===== src/rtl/fir_pkg.sv =====
// Shared definitions for the serial FIR filter: FSM state encoding and width helpers.
// Latency: n/a (package only).
// Backpressure: n/a (package only).
package fir_pkg;

    typedef enum logic {
        ST_IDLE = 1'b0,
        ST_MAC  = 1'b1
    } fir_state_t;

    // Ceiling log2. Returns 0 for v <= 1.
    function automatic int clog2(input int v);
        int r;
        r = 0;
        while ((1 << r) < v) begin
            r = r + 1;
        end
        return r;
    endfunction

    // Accumulator width that can hold TAPS full-scale products without overflow.
    function automatic int acc_width(input int data_w, input int coef_w, input int taps);
        return data_w + coef_w + clog2(taps);
    endfunction

endpackage


===== src/rtl/fir_mac.sv =====
// Registered unsigned multiply-accumulate: acc <= clr ? 0 : (en ? acc + a*b : acc).
// Latency: sum is combinational from acc/a/b; acc updates on the next clk edge.
// Backpressure: none; the caller controls progress through clr/en.
// Ports: clk, rst_n (sync active-low), clr, en, a (A_W), b (B_W), sum (acc + a*b, ACC_W).
module fir_mac
    import fir_pkg::*;
#(
    parameter int TAPS  = 3,
    parameter int A_W   = 8,
    parameter int B_W   = 8,
    parameter int ACC_W = acc_width(A_W, B_W, TAPS)
) (
    input  logic             clk,
    input  logic             rst_n,
    input  logic             clr,
    input  logic             en,
    input  logic [A_W-1:0]   a,
    input  logic [B_W-1:0]   b,
    output logic [ACC_W-1:0] sum
);

    logic [ACC_W-1:0] acc;
    logic [ACC_W-1:0] prod;

    assign prod = ACC_W'(a) * ACC_W'(b);
    assign sum  = acc + prod;

    always_ff @(posedge clk) begin
        if (!rst_n) begin
            acc <= '0;
        end else if (clr) begin
            acc <= '0;
        end else if (en) begin
            acc <= sum;
        end
    end

endmodule


===== src/rtl/fir_ntap_serial.sv =====
// N-tap unsigned FIR with one shared MAC, runtime-loadable coefficients; FIR_SAT_EN selects saturating output.
// Latency: sample accepted at edge e0, yout/out_valid update at edge e(TAPS); one sample per TAPS+1 clocks.
// Backpressure: in_ready is high only in IDLE; the source holds xin/in_valid until accepted.
// Ports: clk, rst_n (sync active-low), in_valid/in_ready/xin sample input,
//        coef_we/coef_addr/coef_wdata coefficient write (IDLE only), yout/out_valid result strobe.
module fir_ntap_serial
    import fir_pkg::*;
#(
    parameter int TAPS   = 3,
    parameter int DATA_W = 8,
    parameter int COEF_W = 8,
    parameter int OUT_W  = 16
) (
    input  logic                   clk,
    input  logic                   rst_n,
    input  logic                   in_valid,
    output logic                   in_ready,
    input  logic [DATA_W-1:0]      xin,
    input  logic                   coef_we,
    input  logic [clog2(TAPS)-1:0] coef_addr,
    input  logic [COEF_W-1:0]      coef_wdata,
    output logic [OUT_W-1:0]       yout,
    output logic                   out_valid
);

    localparam int ADDR_W = clog2(TAPS);
    localparam int ACC_W  = acc_width(DATA_W, COEF_W, TAPS);

    localparam logic [ADDR_W:0]   TAPS_L = (ADDR_W + 1)'(TAPS);
    localparam logic [ADDR_W-1:0] K_LAST = ADDR_W'(TAPS - 1);

    fir_state_t        state;
    logic [ADDR_W-1:0] k;
    logic [DATA_W-1:0] xd [TAPS];
    logic [COEF_W-1:0] h  [TAPS];

    logic              accept;
    logic              coef_ok;
    logic [DATA_W-1:0] x_sel;
    logic [COEF_W-1:0] h_sel;
    logic [ACC_W-1:0]  mac_sum;
    logic [OUT_W-1:0]  y_next;

    assign in_ready = (state == ST_IDLE);
    assign accept   = in_valid && in_ready;
    // Writes during MAC would corrupt the running sum, and out-of-range
    // addresses exist whenever TAPS is not a power of two.
    assign coef_ok  = coef_we && (state == ST_IDLE) && ({1'b0, coef_addr} < TAPS_L);

    assign x_sel = xd[k];
    assign h_sel = h[k];

    // The accumulator is cleared on the accept edge, so MAC cycle k adds h[k]*x[k]
    // and the last product is folded in combinationally via mac_sum.
    fir_mac #(
        .TAPS  (TAPS),
        .A_W   (DATA_W),
        .B_W   (COEF_W),
        .ACC_W (ACC_W)
    ) u_mac (
        .clk   (clk),
        .rst_n (rst_n),
        .clr   (accept),
        .en    (state == ST_MAC),
        .a     (x_sel),
        .b     (h_sel),
        .sum   (mac_sum)
    );

    generate
        if (OUT_W >= ACC_W) begin : g_ext
            assign y_next = OUT_W'(mac_sum);
        end else begin : g_narrow
`ifdef FIR_SAT_EN
            assign y_next = (|mac_sum[ACC_W-1:OUT_W]) ? {OUT_W{1'b1}} : mac_sum[OUT_W-1:0];
`else
            assign y_next = OUT_W'(mac_sum);
`endif
        end
    endgenerate

    always_ff @(posedge clk) begin
        if (!rst_n) begin
            state     <= ST_IDLE;
            k         <= '0;
            yout      <= '0;
            out_valid <= 1'b0;
            for (int i = 0; i < TAPS; i++) begin
                xd[i] <= '0;
                h[i]  <= '0;
            end
        end else begin
            out_valid <= 1'b0;

            if (coef_ok) begin
                h[coef_addr] <= coef_wdata;
            end

            case (state)
                ST_IDLE: begin
                    if (accept) begin
                        for (int i = TAPS - 1; i > 0; i--) begin
                            xd[i] <= xd[i-1];
                        end
                        xd[0] <= xin;
                        k     <= '0;
                        state <= ST_MAC;
                    end
                end
                default: begin
                    if (k == K_LAST) begin
                        yout      <= y_next;
                        out_valid <= 1'b1;
                        k         <= '0;
                        state     <= ST_IDLE;
                    end else begin
                        k <= k + 1'b1;
                    end
                end
            endcase
        end
    end

endmodule


===== config.mk =====
export PLATFORM = ihp-sg13g2
export DESIGN_NAME = fir_ntap_serial
export DESIGN_NICKNAME = d
export VERILOG_FILES = /design/src/rtl/fir_pkg.sv /design/src/rtl/fir_mac.sv /design/src/rtl/fir_ntap_serial.sv
export SDC_FILE = /design/constraint.sdc
export NUM_CORES = 1
export LEC_CHECK = 0
export BUFFER_PORTS_ARGS = -buffer_cell sg13g2_buf_2
export CORE_UTILIZATION = 35
export DETAILED_ROUTE_END_ITERATION = 7
export GPL_TIMING_DRIVEN = 0
export PLACE_DENSITY = 0.51
export SYNTH_ARGS = -nofsm -noshare
export SYNTH_HDL_FRONTEND = slang
export SYNTH_SLANG_ARGS = --single-unit

===== constraint.sdc =====
create_clock -name clk -period 3.58 [get_ports clk]
set_input_delay 0.179 -clock clk [delete_from_list [all_inputs] [get_ports clk]]
set_output_delay 0.179 -clock clk [all_outputs]
set_load 0.02 [all_outputs]

==> run_results.csv <==
group,metric,value,unit
grt,grt_antenna_before_repair,0,
logic_synthesis,synth-simple-area-share,24.6,%
sta,finalHoldViolations,0,
die,die_y,227,um
place,gp_congestion,0.467,
finish,final_core_util,46.6,%
logic_synthesis,synth_cell_type_count,39,
cts,cts_buffer_depth,2,
die,start_util,35.7,%
logic_synthesis,synth_cells,966,
run,drv_cap,0,
die,taps,0,
logic_synthesis,synthXorXnorAreaFrac,14.3,%
worst_setup_path,cp_top_family,"compound AO/OA/AOI/OAI gates",
die,coreArea,36200,sq um
place,dpl_worst_slack,-1.51,ns
worst_setup_path,cp_common_cell,"o21ai_1",
sta,final-setup-viol-count,7,
routing,vias,7374,
cts,clk_latency,0.31,ns
grt,grt.overflow.total,0,
cts,clkSinkCount,86,
worst_setup_path,crit_slowest_cell,"xor2_1",
routing,drc,0,
cts,clockRootBuffer,"buf_8",
finish,fin_area,16900,sq um
sta,setup_slack,-0.401,ns
place,dp.cells,1122,
routing,drt_pass1_iterations,5,
min_path,hold_class,"input pin to flop",
cts,cts_tree,"done",
cts,path_clk_slew,0.03,ns
worst_setup_path,cp-start-kind,"flop",
finish,layout_commonest_cell,"buf_1",
die,boundaryPins,40,
finish,fillCellCount,2255,
sta,final_max_slew_viol_count,0,
worst_setup_path,cp_slowest_stage_delay,0.33,ns
run_status,status,"complete, but fails checks",
grt,grt.total_usage,8.22,%
place,port_buffers,38,
power_and_ir_drop,p_leak,1290,nW
finish,antenna_cells,0,
finish,final_nets,1346,
logic_synthesis,synthesis.area,12900,sq um
logic_synthesis,yosys_warnings,3,
power_and_ir_drop,power_density,153,nW/um^2
die,dieArea,51600,sq um
grt,grt_max_degree,17,
sta,max_freq,0.251,GHz
cts,ctsHtreeMaxLevel,4,
sta,tightest_slew,0.450,ns
routing,via_per_inst,5.54,
worst_setup_path,crit_type,"flop to flop",
logic_synthesis,synth-seq-cells,86,
worst_setup_path,endpoint_kind,"flop",
power_and_ir_drop,ir_drop,6.79,mV
worst_setup_path,worstPathArrival,4.15,ns
logic_synthesis,synth_compound_area_share,18.4,%
logic_synthesis,seq_area_frac_synth,32.6,%
finish,layout_common_cells,"215 x buf_1, 121 x nand2_1, 110 x nor2_1",
routing,postRouteAntennaNets,0,
routing,routedWlPerCell,22.8,um
run_status,violations,"fanout limit, setup timing",
sta,slew_headroom,82.1,%
logic_synthesis,synth.area.mux_share,3.37,%
sta,layout_min_cycle_time,3.98,ns
sta,hold_ws,0.0518,ns
routing,totalWireLength,30300,um
worst_setup_path,critPathMaxFanout,8,
grt,grt_pass1_wl,49400,um
sta,drv_fanout,1,
cts,numCtsBuffers,17,
grt,grt_pass1_vias,7819,
sta,rsz0062_at_grt,"yes",
sta,fin_crit_sh,111,%
finish,areaGrowthSynthToFinish,30.4,%
finish,fin_cells,1332,
die,die_w,227,um
place,dpl.hpwl,21900,um
finish,layout-drive-gt1-share,11.9,%
logic_synthesis,avgSynthCellArea,13.4,sq um
routing,drt_iter0_markers,324,
sta,fin_skew,0.0110,ns
worst_setup_path,critPathBufInv,8,
logic_synthesis,ys.flop_type,"dfrbpq_1",
place,place_area,14100,sq um
worst_setup_path,worst_ep_required_time,3.75,ns
logic_synthesis,synth_comb_area_leader,"simple AND/OR/NAND/NOR gates",
die,row_count,50,
-- kinds of logic after synthesis --
kind of cell              count (synthesis)
and+or+nand+nor                         384
AOI/OAI and AO/OA                       235
xor gates and xnor gates                127
buffers and inverters                   109
DFF                                      86
muxes                                    24
other                                     1
-- what timing repair did --
| item | 4_1_cts | 5_1_grt |
|---|---|---|
| hold buffers | 0 | 1 |
| gates resized for setup | 66 | 30 |
| pin swaps | 60 | 57 |
| setup buffers | 243 | 49 |
| hold endpoints to repair | 0 | 1 |
| endpoints found under the setup margin | 18 | 22 |
-- area by class of cell --
cell class / instances / area [sq um] / area share [%]
Clock inverter: 10 / 54.4 / 0.323
Inverter: 50 / 274 / 1.63
Multi-Input combinational cell: 770 / 7930 / 47.1
Sequential cell: 86 / 4220 / 25.0
Timing Repair Buffer: 260 / 2390 / 14.2
Buffer: 53 / 606 / 3.60
Tie cell: 86 / 624 / 3.70
Clock buffer: 17 / 749 / 4.45
-- layer usage --
layer | vias to the layer above | GRT usage, % | part of all wire [%] | routed length (um)
Metal5 | - | 0 | 0.059 | 18
Metal4 | 2 | 0.680 | 4.5 | 1360
Metal3 | 190 | 12.4 | 41 | 12500
Metal2 | 3241 | 20.8 | 54 | 16400
Metal1 | 3941 | - | - | -
-- synthesized netlist by cell type, types with 3 or more instances --
master	n	area [sq um]
nand2b_1	19	172
nand4_1	3	32.7
and4_1	3	43.5
dfrbpq_1	86	4210
buf_2	12	109
a21oi_1	53	481
inv_1	49	267
nor2b_1	24	218
nand3b_1	5	63.5
or2_1	13	118
nor3_1	12	109
buf_4	3	43.5
nor2_1	117	849
and3_1	5	63.5
xnor2_1	102	1480
mux2_1	24	435
nor2b_2	4	50.8
and2_1	26	236
a22oi_1	53	575
xor2_1	25	363
or3_1	4	50.8
nand2_1	127	922
a221oi_1	14	203
o21ai_1	95	862
nand3_1	10	90.7
buf_1	38	276
buf_8	5	118
nor2_2	7	76.2
a21o_1	18	229
-- state kept, by name, indices dropped and copies added (netlist names), named ones only --
signal	count
h	24
k	2
out_valid	1
state	1
u_mac.acc	16
xd	24
yout	16
-- through the flow --
step | power [mW] | TNS, ns
6_report | 2.57 | -1.77
2_1_floorplan | 1.47 | 0
5_1_grt | 2.67 | -4.94
3_5_place_dp | 1.53 | -14.62
3_3_place_gp | 1.52 | -2.79
4_1_cts | 2.59 | -2.49
-- tightest hold or removal path, delay by kind of cell --
kind                   cells  cell delay [ns]
AOI/OAI and AO/OA          1             0.05
buffers and inverters      2             0.09
-- worst paths after layout --
kind | depth (start not counted) | from | slack (ns) | endpoint
max reg2reg | 28 | flop | -0.40 | yout[15]
max | 28 | flop | -0.40 | yout[15]
min reg2reg | 2 | yout[5] | 0.28 | yout[5]
min | 3 | xin[6] | 0.05 | xd[0][6]
-- report_power, final --
group	switching, mW	internal [mW]
clock	0.328	0.678
combinational	0.128	0.105
sequential	0.00887	1.33
(Power assumes the default switching activity.)
